## config.mk

```make
export PLATFORM = ihp-sg13g2
export DESIGN_NAME = glm_op_arbiter
export DESIGN_NICKNAME = d
export VERILOG_FILES = /design/src/rtl/glm_op_arbiter.sv
export SDC_FILE = /design/constraint.sdc
export NUM_CORES = 1
export LEC_CHECK = 0
export ABC_AREA = 1
export BUFFER_PORTS_ARGS = -buffer_cell sg13g2_buf_2
export CAP_MARGIN = 20
export CORE_MARGIN = 24
export CORE_UTILIZATION = 49
export CTS_BUF_LIST = sg13g2_buf_4
export DETAILED_ROUTE_END_ITERATION = 7
export PLACE_DENSITY = 0.91
export SLEW_MARGIN = 20
export SYNTH_ARGS = -nofsm -noshare
export SYNTH_HDL_FRONTEND = slang
export SYNTH_SLANG_ARGS = --single-unit
```

## constraint.sdc

```tcl
create_clock -name clk -period 2.4 [get_ports clk]
set_input_delay 0.48 -clock clk [delete_from_list [all_inputs] [get_ports clk]]
set_output_delay 0.48 -clock clk [all_outputs]
set_load 0.02 [all_outputs]
```

## src/rtl/glm_op_arbiter.sv

```systemverilog
// glm_op_arbiter: round-robin sharing of one op_start/op_done unit
// between NUM_REQ issuers, with a watchdog on the WAIT phase.
module glm_op_arbiter #(
    parameter int NUM_REQ        = 4,
    parameter int TIMEOUT_CYCLES = 65536,
    parameter int TIMEOUT_WIDTH  = 32
) (
    input  logic                   clk,
    input  logic                   reset,
    input  logic [NUM_REQ-1:0]     req_valid,
    input  logic [NUM_REQ*128-1:0] req_regs,
    output logic [NUM_REQ-1:0]     req_ack,
    output logic [NUM_REQ-1:0]     req_done,
    output logic [NUM_REQ-1:0]     req_error,
    output logic                   unit_op_start,
    input  logic                   unit_op_done,
    output logic [31:0]            unit_regs [4],
    output logic                   busy,
    output logic                   timeout_flag,
    output logic [31:0]            busy_cycles
);

    localparam int IW = (NUM_REQ > 1) ? $clog2(NUM_REQ) : 1;
    localparam bit WD_EN = (TIMEOUT_CYCLES != 0);
    localparam logic [TIMEOUT_WIDTH-1:0] WD_LAST =
        TIMEOUT_WIDTH'((TIMEOUT_CYCLES > 0) ? TIMEOUT_CYCLES - 1 : 0);

    typedef enum logic [2:0] {
        S_IDLE,
        S_ACK,
        S_ISSUE,
        S_WAIT,
        S_DONE
    } state_t;

    state_t                   state_q, state_d;
    logic [IW-1:0]            grant_q, grant_d;
    logic [IW-1:0]            rr_q, rr_d;
    logic [TIMEOUT_WIDTH-1:0] wd_q, wd_d;
    logic                     err_q, err_d;
    logic                     tflag_q, tflag_d;
    logic [31:0]              bcnt_q;
    logic [31:0]              regs_q [4];
    logic                     load;
    logic                     found;
    logic [IW-1:0]            gsel;

    // First requester after the last grant, wrapping modulo NUM_REQ
    always_comb begin
        found = 1'b0;
        gsel  = '0;
        for (int i = 1; i <= NUM_REQ; i++) begin
            if (!found && req_valid[(int'(rr_q) + i) % NUM_REQ]) begin
                found = 1'b1;
                gsel  = IW'((int'(rr_q) + i) % NUM_REQ);
            end
        end
    end

    always_comb begin
        state_d = state_q;
        grant_d = grant_q;
        rr_d    = rr_q;
        wd_d    = wd_q;
        err_d   = err_q;
        tflag_d = tflag_q;
        load    = 1'b0;
        unique case (state_q)
            S_IDLE, S_DONE: begin
                err_d = 1'b0;
                if (found) begin
                    state_d = S_ACK;
                    grant_d = gsel;
                    rr_d    = gsel;
                    load    = 1'b1;
                end else begin
                    state_d = S_IDLE;
                end
            end
            S_ACK: state_d = S_ISSUE;
            S_ISSUE: begin
                wd_d    = '0;
                state_d = S_WAIT;
            end
            S_WAIT: begin
                if (unit_op_done) begin
                    state_d = S_DONE;
                    err_d   = 1'b0;
                end else if (WD_EN && wd_q == WD_LAST) begin
                    state_d = S_DONE;
                    err_d   = 1'b1;
                    tflag_d = 1'b1;
                end else begin
                    wd_d = wd_q + 1'b1;
                end
            end
            default: state_d = S_IDLE;
        endcase
    end

    always_ff @(posedge clk or negedge reset) begin
        if (!reset) begin
            state_q <= S_IDLE;
            grant_q <= '0;
            rr_q    <= IW'(NUM_REQ - 1);
            wd_q    <= '0;
            err_q   <= 1'b0;
            tflag_q <= 1'b0;
            bcnt_q  <= '0;
            for (int w = 0; w < 4; w++) regs_q[w] <= '0;
        end else begin
            state_q <= state_d;
            grant_q <= grant_d;
            rr_q    <= rr_d;
            wd_q    <= wd_d;
            err_q   <= err_d;
            tflag_q <= tflag_d;
            bcnt_q  <= bcnt_q + 32'(busy);
            if (load) begin
                for (int w = 0; w < 4; w++)
                    regs_q[w] <= req_regs[int'(gsel)*128 + w*32 +: 32];
            end
        end
    end

    always_comb begin
        req_ack   = '0;
        req_done  = '0;
        req_error = '0;
        if (state_q == S_ACK) req_ack[grant_q] = 1'b1;
        if (state_q == S_DONE) begin
            req_done[grant_q]  = 1'b1;
            req_error[grant_q] = err_q;
        end
    end

    assign unit_op_start = (state_q == S_ISSUE);
    assign busy          = (state_q != S_IDLE);
    assign timeout_flag  = tflag_q;
    assign busy_cycles   = bcnt_q;
    assign unit_regs     = regs_q;

endmodule

```

Word-level counts from Yosys, hierarchy flattened

Cells that the tools add are included.

Bits in registers: 201
Input port bits: 519
Output and inout bits: 175
Logic and storage cells: 101

$add $sub $neg: 9
Magnitude comparators: 6
Equal/unequal tests: 8
Shift operators: 4
Muxes and demuxes: 37
Bitwise logic cells: 6
Reduce and logical (&&, ||, !) cells: 20

Operator list:

| operator                                                    | number |
|---|---|
| variable part select 512 x 11 -> 32 bit                     | 3 |
| variable part select 512 x 10 -> 32 bit                     | 1 |
| two-way mux 32 bit                                          | 2 |
| case mux 32 bit (2 select lines)                            | 1 |
| adder 32 x 1 -> 32 bit                                      | 1 |
| adder 32 x 1 -> 32 bit (second input constant)              | 1 |
| equality test 32 x 16 -> 1 bit (second input constant)      | 1 |
| adder 9 x 7 -> 10 bit (second input constant)               | 2 |
| two-way mux 1 bit                                           | 18 |
| less-than comparator 3 x 4 -> 1 bit (second input constant) | 4 |
| two-way mux 4 bit                                           | 3 |
| case mux 3 bit (4 select lines)                             | 1 |
| adder 9 x 6 -> 10 bit (second input constant)               | 1 |
| OR reduction 2 bit                                          | 5 |
| binary-select mux 1 bit (select 2 bit)                      | 4 |
| two-way mux 2 bit                                           | 4 |
| equality test 3 x 2 -> 1 bit (second input constant)        | 2 |
| two-way mux 3 bit                                           | 2 |
| AND reduction 3 bit                                         | 2 |
| adder 2 x 1 -> 2 bit (second input constant)                | 2 |
| adder 2 bit (second input constant)                         | 2 |
| AND 1 bit (first input constant)                            | 4 |
| AND 4 bit                                                   | 1 |
| logical AND 1 bit                                           | 4 |
| 14 further kinds                                            | 19 |

Longest topological paths before layout

Gate-level depths: netlist of run 1.

Depth after elaboration: 18
Mapped depth: 18
Mapped depth without buffers: 18

Least setup slack after synthesis of run 1

Ideal clock, no wire load.

Path kind: flip-flop to flip-flop
Start: reg state_q[0]
End: reg bcnt_q[29] (netlist: busy_cycles[29])
Setup time: 0.118 ns
Arrival time: 2.000 ns
Data required time: 2.282 ns
Path slack: 0.282 ns
Cell stages (with the launch flop): 15
Buffers on the path: 0
Period minus slack after synthesis: 2.118 ns
Cell sequence: dfrbpq_1 nor2_2 nand2_2 nand4_1 nor3_2 nand4_1 nor3_2 nand4_1 nor3_2 nand3_1 nor2_2 nand3_1 nor3_2 nand3_1 nand2_1

Word-level cells in the longest chain between the ends: 2

RTL lines:

| item                     | RTL line | text |
|---|---|---|
| start: declaration       | 36       | `state_t state_q, state_d;` |
| start signal: assignment | 112      | `state_q <= state_d;` |
| nonzero test 3 bit       | 138      | `assign busy = (state_q != S_IDLE);` |
| named net busy           | 18       | `output logic busy,` |
| adder 32 x 1 -> 32 bit   | 118      | `bcnt_q <= bcnt_q + 32'(busy);` |
| end signal: assignment   | 118      |  |
| end: declaration         | 42       | `logic [31:0] bcnt_q;` |

The timed path passes the listed nets, and every way through them passes these cells.
A chain may end at the register's enable or synchronous reset.

Worst setup path in the final report of run 1

Start: reg state_q[0]
End: reg bcnt_q[31] (netlist: busy_cycles[31])

Word-level cells in the longest chain between the ends: 2

RTL lines:

| item                   | RTL line |
|---|---|
| nonzero test 3 bit     | 138 |
| adder 32 x 1 -> 32 bit | 118 |

No other way between the ends.

==> impl_metrics.csv, run 1 <==
group,metric,value,unit
status,outcome,"complete, no violations",
timing,fmax,428,MHz
routing,wl_metal3,36200,um
logic_synthesis,synth_cell_type_count,23,
clock_network,clkTransAtPathRegs,0.05,ns
worst_hold_path,hold_start,"timeout_flag$_DFFE_PN0P_",
worst_setup_path,cp-end-kind,"register",
worst_hold_path,worstHoldEndpoint,"timeout_flag$_DFFE_PN0P_",
layout,antenna_cells,0,
routing,wl_metal4,6760,um
timing,worst_pin_slew,0.275,ns
worst_setup_path,reg2reg_from,"state_q[0]$_DFFE_PN0P_",
worst_hold_path,min_path_type,"register to register",
routing,dr.first_iter.drc_count,1027,
place,gp_congestion,0.670,
worst_hold_path,min_path_cells,1,
worst_setup_path,critPathKind,"register to register",
die,num_io_pins,694,
global_routing,grt_max_degree,9,
logic_synthesis,netlist_area,21800,um^2
pwr,ir_worst_vdd,13.4,mV
routing,drt-total-wl,82300,um
timing,drv_fanout,0,
logic_synthesis,synth.net_count,2176,
worst_setup_path,required,2.65,ns
pwr,leakagePower,1.07,uW
logic_synthesis,synth_seq_area_share,45.2,%
clock_network,htree_levels,3,
clock_network,cts_root_buf,"buf_4",
pwr,p_int,10800,uW
timing,hold_ws,0.299,ns
place,dpl.hpwl,71100,um
global_routing,grt_pass1_vias,14928,
routing,drc,0,
pwr,p_per_area,619,nW/um^2
routing,viasPerCell,6.01,
pwr,seq_power_share,37.0,%
pwr,pwr-share-comb,53.9,%
die,rows,55,
clock_network,cts_tree,"built",
routing,first_pass_iters,4,
logic_synthesis,yosys_warnings,1,
clock_network,clock-sinks,201,
die,chipHeight,259,um
worst_setup_path,r2r-end,"busy_cycles[31]$_DFF_PN0_",
routing,num_vias,15319,
routing,wl_metal2,39200,um
layout,final_cell_count_no_fill,2550,
die,coreArea,43800,um^2
worst_setup_path,cp_max_fo,5,
clock_network,clock_latency,0.38,ns
timing,fin_setup_tns,0,ns
timing,slew_viol_final,0,
worst_setup_path,start_kind,"register",
pwr,power.share.switching,41.9,%
pwr,power.switching,7820,uW
global_routing,grt_use_total,15.3,%
timing,slew_headroom,89.0,%
worst_setup_path,r2r_slack,0.06,ns
place,dp.cells,2468,
clock_network,cts_buffer_depth,3,
timing,fin_crit_sh,97.4,%
run,drv_cap,0,
pwr,clkPwrFrac,9.0,%
die,start_util,49.7,%
timing,setup_viol,0,
place,portBuffers,693,
layout,nNetsFinal,3043,
global_routing,grt_pass1_wl,114000,um
routing,ant_nets,0,
layout,layout-drive-gt1-share,31.6,%
die,dieArea,67000,um^2
logic_synthesis,postSynthCellCount,1657,
logic_synthesis,synth_seq_cells,201,
layout,syn2layout_area_growth,38.5,%
worst_setup_path,r2r_cells,15,
logic_synthesis,avgSynthCellArea,13.1,um^2
routing,wl_per_cell,32.3,um
timing,clock_skew,0.0168,ns
global_routing,grt_overflow_total,0,
timing,period_needed,2.34,ns
timing,hold_viol_final,0,
die,die_w,259,um
worst_setup_path,cp_data_arrival_time,2.59,ns
clock_network,numCtsBuffers,45,
global_routing,antenna_found_initial,0,
die,taps,0,
cells in the final DEF (no fill, tap or decap):
cell type | netlist | routed
dfrbpq_1 | 201 | 201
and2_1 | 6 | 6
buf_1 | 106 | 194
o21ai_1 | 401 | 401
nand2b_1 | 4 | 4
nor3_1 | 37 | 36
nor2b_1 | 145 | 145
nand4_1 | 11 | 11
nand3b_1 | 1 | 1
a21oi_1 | 148 | 148
xnor2_1 | 15 | 15
xor2_1 | 9 | 9
nand3_1 | 21 | 21
inv_4 | 0 | 4
nand2_2 | 1 | 1
nor4_2 | 0 | 1
nand2_1 | 170 | 170
nor2b_2 | 1 | 1
buf_2 | 0 | 715
nor2_1 | 179 | 179
buf_4 | 0 | 54
inv_1 | 186 | 196
buf_8 | 0 | 12
nor2_2 | 2 | 2
nor3_2 | 5 | 6
nor4_1 | 5 | 4
inv_2 | 1 | 11
a21o_1 | 2 | 2
metal layers:
| layer | share of wire, % | GRT usage, % | vias up |
|---|---|---|---|
| Metal1 | - | - | 7335 |
| Metal2 | 48 | 36.5 | 7090 |
| Metal3 | 44 | 24.6 | 881 |
| Metal4 | 8.2 | 1.67 | 13 |
| Metal5 | 0.13 | 0 | - |
what timing repair did:
item	CTS	global route
setup buffers	0	9
endpoints found under the setup margin	0	10
gates resized for setup	0	2
hold buffers	0	0
cells in the mapped netlist:
library cell	count	area share (%)
nand3_1	21	0.88
nor2b_2	1	0.058
nor2_1	179	6.0
and2_1	6	0.25
xor2_1	9	0.60
buf_1	106	3.5
nor3_1	37	1.5
nor4_1	5	0.25
nand2_2	1	0.050
nor2b_1	145	6.0
dfrbpq_1	201	45
nor2_2	2	0.10
nand3b_1	1	0.058
nor3_2	5	0.38
nand4_1	11	0.55
o21ai_1	401	17
xnor2_1	15	1.0
inv_2	1	0.033
a21o_1	2	0.12
nand2b_1	4	0.17
nand2_1	170	5.7
inv_1	186	4.7
a21oi_1	148	6.2
stage by stage:
stage / area (um^2) / setup slack [ns] / power [uW] / utilization [%]
2_1_floorplan: 21800 / 0.282 / 12500 / -
3_3_place_gp: 29200 / 0.154 / 16400 / 66.6
3_5_place_dp: 29200 / 0.0470 / 16800 / 66.6
4_1_cts: 30000 / 0.0408 / 18500 / 68.6
5_1_grt: 30100 / -0.0815 / 19800 / 68.8
6_report: 30100 / 0.0620 / 18700 / 68.8
state kept, by name, summed over array words and instances, names as in the netlist:
| register | cells |
|---|---|
| wd_q | 32 |
| rr_q | 2 |
| grant_q | 2 |
| state_q | 3 |
| busy_cycles | 32 |
| timeout_flag | 1 |
| unit_regs | 128 |
| err_q | 1 |
cell families (layout without fill, tap and decap cells):
kind of cell    Yosys count  in the layout  share of synthesized area (%)
simple gates            588            588                           22.0
xor+xnor                 24             24                           1.60
buf+inv                 293           1186                           8.22
flops                   201            201                           45.2
compound gates          551            551                           23.0
final cells by class:
type	count	area, um^2
sequential	201	9850
inverter	187	1020
multi-input combinational	1163	10200
fill	2132	13700
clock inverter	24	171
timing repair buffer	926	8250
clock buffer	49	711
worst max-delay path, stage by stage (launching register included):
cell,delay (ns)
dfrbpq_1,0.22
nor2_2,0.07
nand2_2,0.07
nand4_1,0.14
nor3_2,0.11
nand4_1,0.22
nor3_2,0.19
nand4_1,0.14
buf_2,0.13
nor3_2,0.15
nand3_1,0.17
nor2_2,0.07
nand3_1,0.14
nor3_2,0.18
nand3_1,0.15
nand2_1,0.07
power by group through the flow:
stage	combinational (uW)	clock, uW	sequential (uW)
finish	10100	1690	6910
global route	11000	1830	6980
CTS	9900	1690	6900
detailed placement	9880	0	6940
global placement	9450	0	6920
floorplan	5060	0	7480
worst max-delay path by stage:
stage,start,endpoint,depth (start not counted)
final,state_q[0]$_DFFE_PN0P_,busy_cycles[31]$_DFF_PN0_,15
after global routing,state_q[0]$_DFFE_PN0P_,busy_cycles[31]$_DFF_PN0_,15
after CTS,state_q[0]$_DFFE_PN0P_,busy_cycles[31]$_DFF_PN0_,14
after detailed placement,state_q[0]$_DFFE_PN0P_,busy_cycles[31]$_DFF_PN0_,14
after global placement,req_valid[3],unit_regs[16]$_DFFE_PN0P_,14
after floorplan,state_q[0]$_DFFE_PN0P_,busy_cycles[29]$_DFF_PN0_,14
Note: power is estimated with default switching activity, not from simulation.
==> inputs of run 2 (changes only) <==
==> constraint.sdc (replaced) <==
create_clock -name clk -period 2.2 [get_ports clk]
set_input_delay 0.44 -clock clk [delete_from_list [all_inputs] [get_ports clk]]
set_output_delay 0.44 -clock clk [all_outputs]
set_load 0.02 [all_outputs]
==> run 2 against run 1 <==
  * The run now ends with negative setup slack unresolved
  * Combinational power up 9.9%
  * Sequential cell count is the same
  * Core utilization is 0.82 points higher
  * Final area grew 1.2%
  * Sequential share of layout area is 0.37 points lower
  * Critical path depth is 4 higher
  * Cell count rose by 1.6%
  * First-iteration DRC count rose by 9.9%
==> impl_metrics.csv, run 2 (synthesized netlist as in run 1, its figures left out) <==
group,metric,value,unit
pwr,ir_worst_vdd,20.0,mV
timing,hold_ws,0.263,ns
worst_setup_path,cp_cell_sequence,"nor2_2, nand2_2, nand4_1, nor3_2, nand4_1, nor3_2, nand4_1, nor3_2, buf_2, buf_1, buf_1, buf_1, buf_1, buf_1, buf_1, buf_1, buf_2, nand2_1, xnor2_1",
die,coreArea,43800,um^2
status,outcome,"finished with violations",
die,rows,55,
routing,wl_metal2,40000,um
global_routing,grt_max_degree,9,
place,dp.cells,2487,
timing,clock_skew,0.0298,ns
global_routing,grt_use_total,15.4,%
layout,fillers,2097,
timing,drv_fanout,0,
timing,fin_crit_sh,100,%
layout,final_common_cell,"buf_2",
global_routing,grt_pass1_wl,115000,um
routing,wl_per_cell,32.1,um
routing,viasPerCell,6.02,
worst_setup_path,cp_common_cell,"buf_1",
worst_setup_path,critical_path.slowest_cell,"dfrbpq_2",
worst_setup_path,cp_max_fo,5,
layout,layout_common_cells,"buf_2 (730), o21ai_1 (401), buf_1 (219), inv_1 (200), dfrbpq_1 (198)",
worst_setup_path,start_kind,"register",
routing,first_pass_iters,5,
routing,ant_nets,0,
pwr,leakagePower,1.05,uW
pwr,pwr-share-comb,54.1,%
clock_network,hold_buffers,0,
routing,wl_metal3,36800,um
clock_network,cts_buffer_depth,3,
global_routing,grt_pass1_vias,14868,
routing,drt-total-wl,83300,um
clock_network,clock-sinks,201,
worst_setup_path,cp_slowest_stage_delay,0.22,ns
place,gp_congestion,0.678,
place,portBuffers,693,
layout,final_cell_count_no_fill,2591,
die,start_util,49.7,%
pwr,p_int,11900,uW
routing,dr.first_iter.drc_count,1129,
worst_setup_path,cp-end-kind,"register",
run,drv_cap,0,
timing,setup_ws,-0.00695,ns
pwr,p_total,20500,uW
die,die_w,259,um
worst_setup_path,cp_data_arrival_time,2.46,ns
worst_hold_path,min_path_cells,3,
layout,largest_register_ffs,128,
place,dpl-instance-area,29300,um^2
pwr,power.switching,8590,uW
worst_setup_path,r2r_slack,-0.007,ns
timing,hold_viol_final,0,
timing,period_needed,2.21,ns
worst_setup_path,r2r_cells,19,
clock_network,htree_levels,3,
global_routing,antenna_found_initial,0,
clock_network,numCtsBuffers,45,
die,chipHeight,259,um
layout,antenna_cells,0,
worst_hold_path,min_path_type,"input pin to register",
clock_network,clkTransAtPathRegs,0.05,ns
pwr,seq_power_share,36.9,%
worst_setup_path,r2r-end,"busy_cycles[19]$_DFF_PN0_",
timing,grt_setup_unrepaired,"true",
die,dieArea,67000,um^2
clock_network,cts_tree,"built",
worst_setup_path,reg2reg_from,"state_q[0]$_DFFE_PN0P_",
routing,drc,0,
timing,fmax,453,MHz
timing,slew_viol_final,0,
worst_hold_path,worstHoldEndpoint,"unit_regs[95]$_DFFE_PN0P_",
layout,final_util,69.6,%
layout,nNetsFinal,3084,
pwr,p_per_area,672,nW/um^2
worst_setup_path,critPathKind,"register to register",
clock_network,clock_latency,0.38,ns
timing,slew_headroom,89.0,%
layout,syn2layout_area_growth,40.2,%
die,num_io_pins,694,
place,dpl.hpwl,71400,um
die,taps,0,
pwr,power.share.switching,41.9,%
layout,layout-drive-gt1-share,32.1,%
global_routing,grt_overflow_total,0,
worst_setup_path,required,2.45,ns
clock_network,cts_root_buf,"buf_4",
timing,setup_viol,1,
pwr,clkPwrFrac,9.0,%
status,violations,"negative setup slack",
timing,worst_pin_slew,0.276,ns
worst_hold_path,hold_start,"req_regs[447]",
routing,wl_metal4,6420,um
layout,design_area,30500,um^2
routing,num_vias,15606,
[run 2: cell count changes in the layout (fill, tap and decap cells not counted), sizes merged]
| cell | delta |
|---|---|
| buf | +41 |
[run 2: cell type report]
cell class | count | area, um^2 | area share [%]
clock inverters | 24 | 160 | 0.523
multi-input cells | 1163 | 10200 | 33.4
flip-flops and latches | 201 | 9850 | 32.3
clock buffers | 49 | 711 | 2.33
inverters | 187 | 1020 | 3.34
repair buffers | 967 | 8560 | 28.1
[run 2: repair_timing]
action / CTS / global route
resized for setup: 0 / 17
setup buffers: 1 / 30
pin swaps: 1 / 17
setup endpoints to repair: 3 / 26
[run 2: metal layers]
layer   up-vias  share of wire (%)  global-route usage, %
Metal5        -               0.19                      0
Metal4       19                7.7                   1.61
Metal3      856                 44                   24.5
Metal2     7317                 48                   36.9
Metal1     7414                  -                      -
[run 2: metrics by stage]
step	worst slack (ns)	setup TNS, ns
after CTS	0.000849	0
after detailed placement	0.00163	0
after global placement	0.115	0
final	-0.00695	-0.00695
after floorplan	0.0824	0
after global routing	-0.199	-1.34
[run 2: how the worst max path moves through the flow]
| stage | from | end | slack, ns | cells past startpoint |
|---|---|---|---|---|
| after floorplan | state_q[0]$_DFFE_PN0P_ | busy_cycles[29]$_DFF_PN0_ | 0.08 | 14 |
| after global placement | req_valid[3] | unit_regs[16]$_DFFE_PN0P_ | 0.11 | 18 |
| after detailed placement | state_q[0]$_DFFE_PN0P_ | busy_cycles[28]$_DFF_PN0_ | 0.002 | 13 |
| after CTS | state_q[0]$_DFFE_PN0P_ | busy_cycles[27]$_DFF_PN0_ | 0.0008 | 12 |
| after global routing | state_q[0]$_DFFE_PN0P_ | busy_cycles[19]$_DFF_PN0_ | -0.20 | 19 |
| final | state_q[0]$_DFFE_PN0P_ | busy_cycles[19]$_DFF_PN0_ | -0.007 | 19 |
[run 2: power by group through the flow]
stage,clock (uW),combinational [uW],sequential (uW)
6_report,1850,11100,7560
2_1_floorplan,0,5520,8160
3_3_place_gp,0,10400,7540
4_1_cts,1850,10800,7540
3_5_place_dp,0,10800,7580
5_1_grt,2000,12000,7640
[run 2: critical path: cells and delay by family (launching register included)]
kind,cells,cell delay (ns)
flip-flops,1,0.22
buffers and inverters,9,0.65
AND/OR/NAND/NOR,9,1.14
XOR/XNOR,1,0.09
==> inputs of run 3 (changes only) <==
--- a/config.mk
+++ b/config.mk
@@ -13,6 +13,7 @@
 export CTS_BUF_LIST = sg13g2_buf_4
 export DETAILED_ROUTE_END_ITERATION = 7
 export PLACE_DENSITY = 0.91
+export SKIP_LAST_GASP = 1
 export SLEW_MARGIN = 20
 export SYNTH_ARGS = -nofsm -noshare
 export SYNTH_HDL_FRONTEND = slang
==> run 3 against run 2 <==
  * The flow still finishes with violations (negative setup slack)
  * Total power hardly changed
  * Count of clock-buffer cells in the layout is the same
  * Global-route usage unchanged
  * Combinational power is essentially flat
  * Clock skew shrank 0.0014 ns
  * Sequential cell count did not move
  * Clock power about the same
  * Critical path type unchanged
  * Critical endpoint unchanged
  * Highest routed layer unchanged
==> impl_metrics.csv, run 3 (synthesized netlist as in run 1, its figures left out) <==
group,metric,value,unit
worst_setup_path,path_buf_inv,9,
timing,hold_ws,0.265,ns
die,start_util,49.7,%
layout,syn2layout_area_growth,40.1,%
clock_network,htree_levels,3,
routing,dr.first_iter.drc_count,1119,
clock_network,numCtsBuffers,45,
global_routing,grt_use_total,15.4,%
worst_setup_path,crit_family,"simple AND/OR/NAND/NOR gates",
timing,fmax,437,MHz
routing,wl_metal3,36800,um
clock_network,cts_tree,"built",
die,die_w,259,um
clock_network,clkTransAtPathRegs,0.05,ns
die,num_io_pins,694,
global_routing,grt_max_degree,9,
worst_setup_path,cp_cell_sequence,"nor2_2, nand2_2, nand4_1, nor3_2, nand4_1, nor3_2, nand4_1, nor3_2, buf_2, buf_1, buf_1, buf_1, buf_1, buf_1, buf_1, buf_1, buf_1, nand2_1, xnor2_1",
routing,ant_nets,0,
pwr,leakagePower,1.05,uW
worst_hold_path,min_path_type,"input pin to register",
worst_setup_path,cp_data_arrival_time,2.54,ns
layout,nNetsFinal,3084,
layout,layout_common_cells,"buf_2 (729), o21ai_1 (401), buf_1 (220), inv_1 (200), dfrbpq_1 (198)",
clock_network,cts_root_buf,"buf_4",
pwr,p_per_area,672,nW/um^2
place,dpl.hpwl,71400,um
worst_setup_path,cp_max_fo,5,
routing,drc,0,
die,coreArea,43800,um^2
timing,setup_ws,-0.0865,ns
layout,layout-drive-gt1-share,32.0,%
global_routing,grt_pass1_wl,115000,um
layout,largest_register_ffs,128,
layout,fillers,2094,
timing,fin_crit_sh,104,%
worst_setup_path,critical_path.slowest_cell,"dfrbpq_2",
global_routing,grt_overflow_total,0,
timing,slew_viol_final,0,
die,rows,55,
timing,slew_headroom,88.8,%
worst_setup_path,required,2.45,ns
timing,hold_viol_final,0,
clock_network,cts_buffer_depth,3,
worst_setup_path,start_kind,"register",
routing,num_vias,15562,
worst_setup_path,cp-end-kind,"register",
die,chipHeight,259,um
routing,drt-total-wl,83500,um
timing,period_needed,2.29,ns
global_routing,grt_pass1_vias,14868,
clock_network,clock_latency,0.38,ns
status,violations,"negative setup slack",
run,drv_cap,0,
routing,first_pass_iters,5,
global_routing,antenna_found_initial,0,
status,outcome,"finished with violations",
layout,design_area,30500,um^2
timing,drv_fanout,0,
routing,wl_metal2,40300,um
routing,maxUsedRoutingLayer,"Metal5",
routing,viasPerCell,6.01,
worst_setup_path,cp_common_cell,"buf_1",
worst_setup_path,cp_slowest_stage_delay,0.22,ns
timing,clock_skew,0.0284,ns
layout,antenna_cells,0,
routing,wl_per_cell,32.2,um
place,dpl-instance-area,29300,um^2
routing,wl_metal4,6280,um
die,dieArea,67000,um^2
layout,final_common_cell,"buf_2",
die,taps,0,
timing,setup_viol,3,
worst_setup_path,critPathKind,"register to register",
clock_network,clock-sinks,201,
place,gp_congestion,0.678,
timing,grt_setup_unrepaired,"true",
timing,fin_setup_tns,-0.114,ns
timing,worst_pin_slew,0.281,ns
place,portBuffers,693,
pwr,ir_worst_vdd,20.0,mV
## run 3: report_power, final
part	total, uW	switching, uW	internal (uW)
clock network	1850	983	867
logic	11100	7090	4000
registers	7560	524	7040
## run 3: worst paths after layout
| check | start | end | slack, ns | cells after the start |
|---|---|---|---|---|
| setup / recovery | state_q[0]$_DFFE_PN0P_ | busy_cycles[19]$_DFF_PN0_ | -0.09 | 19 |
| hold / removal | req_regs[447] | unit_regs[95]$_DFFE_PN0P_ | 0.26 | 3 |
| setup reg to reg | state_q[0]$_DFFE_PN0P_ | busy_cycles[19]$_DFF_PN0_ | -0.09 | 19 |
| hold reg to reg | busy_cycles[26]$_DFF_PN0_ | busy_cycles[26]$_DFF_PN0_ | 0.30 | 2 |
| max in group asynchronous | reset | unit_regs[79]$_DFFE_PN0P_ | 1.17 | 4 |
| min in group asynchronous | reset | unit_regs[45]$_DFFE_PN0P_ | 0.39 | 1 |
## run 3: layout make-up
cell class	count	area, um^2	share of cell area [%]
Clock buffer	49	711	2.33
Multi-Input combinational cell	1163	10200	33.4
Inverter	187	1020	3.34
Sequential cell	201	9850	32.3
Clock inverter	24	160	0.523
Timing Repair Buffer	967	8560	28.1
## run 3: timing repair
action                     in CTS  in global routing
setup endpoints to repair       3                 26
cloned                          0                  0
hold buffers                    0                  0
pin swaps                       1                 17
gates resized for setup         0                 15
setup buffers                   1                 30
## run 3: tightest hold or removal path, cell delays in order
cell,delay [ns]
buf_2,0.06
nor2_1,0.06
o21ai_1,0.06
## run 3: layer usage
layer / track usage [%] / up-vias
Metal1: - / 7418
Metal2: 36.9 / 7299
Metal3: 24.5 / 827
Metal4: 1.61 / 18
Metal5: 0 / -
## run 3: per-stage QoR
stage | instances | total power [uW] | util [%] | worst slack (ns)
floorplan | 1657 | 13700 | - | 0.0824
global placement | 2487 | 17900 | 67.0 | 0.115
detailed placement | 2487 | 18400 | 67.0 | 0.00163
CTS | 2561 | 20200 | 69.0 | 0.000849
global route | 2591 | 21700 | 69.6 | -0.280
finish | 2591 | 20500 | 69.6 | -0.0865
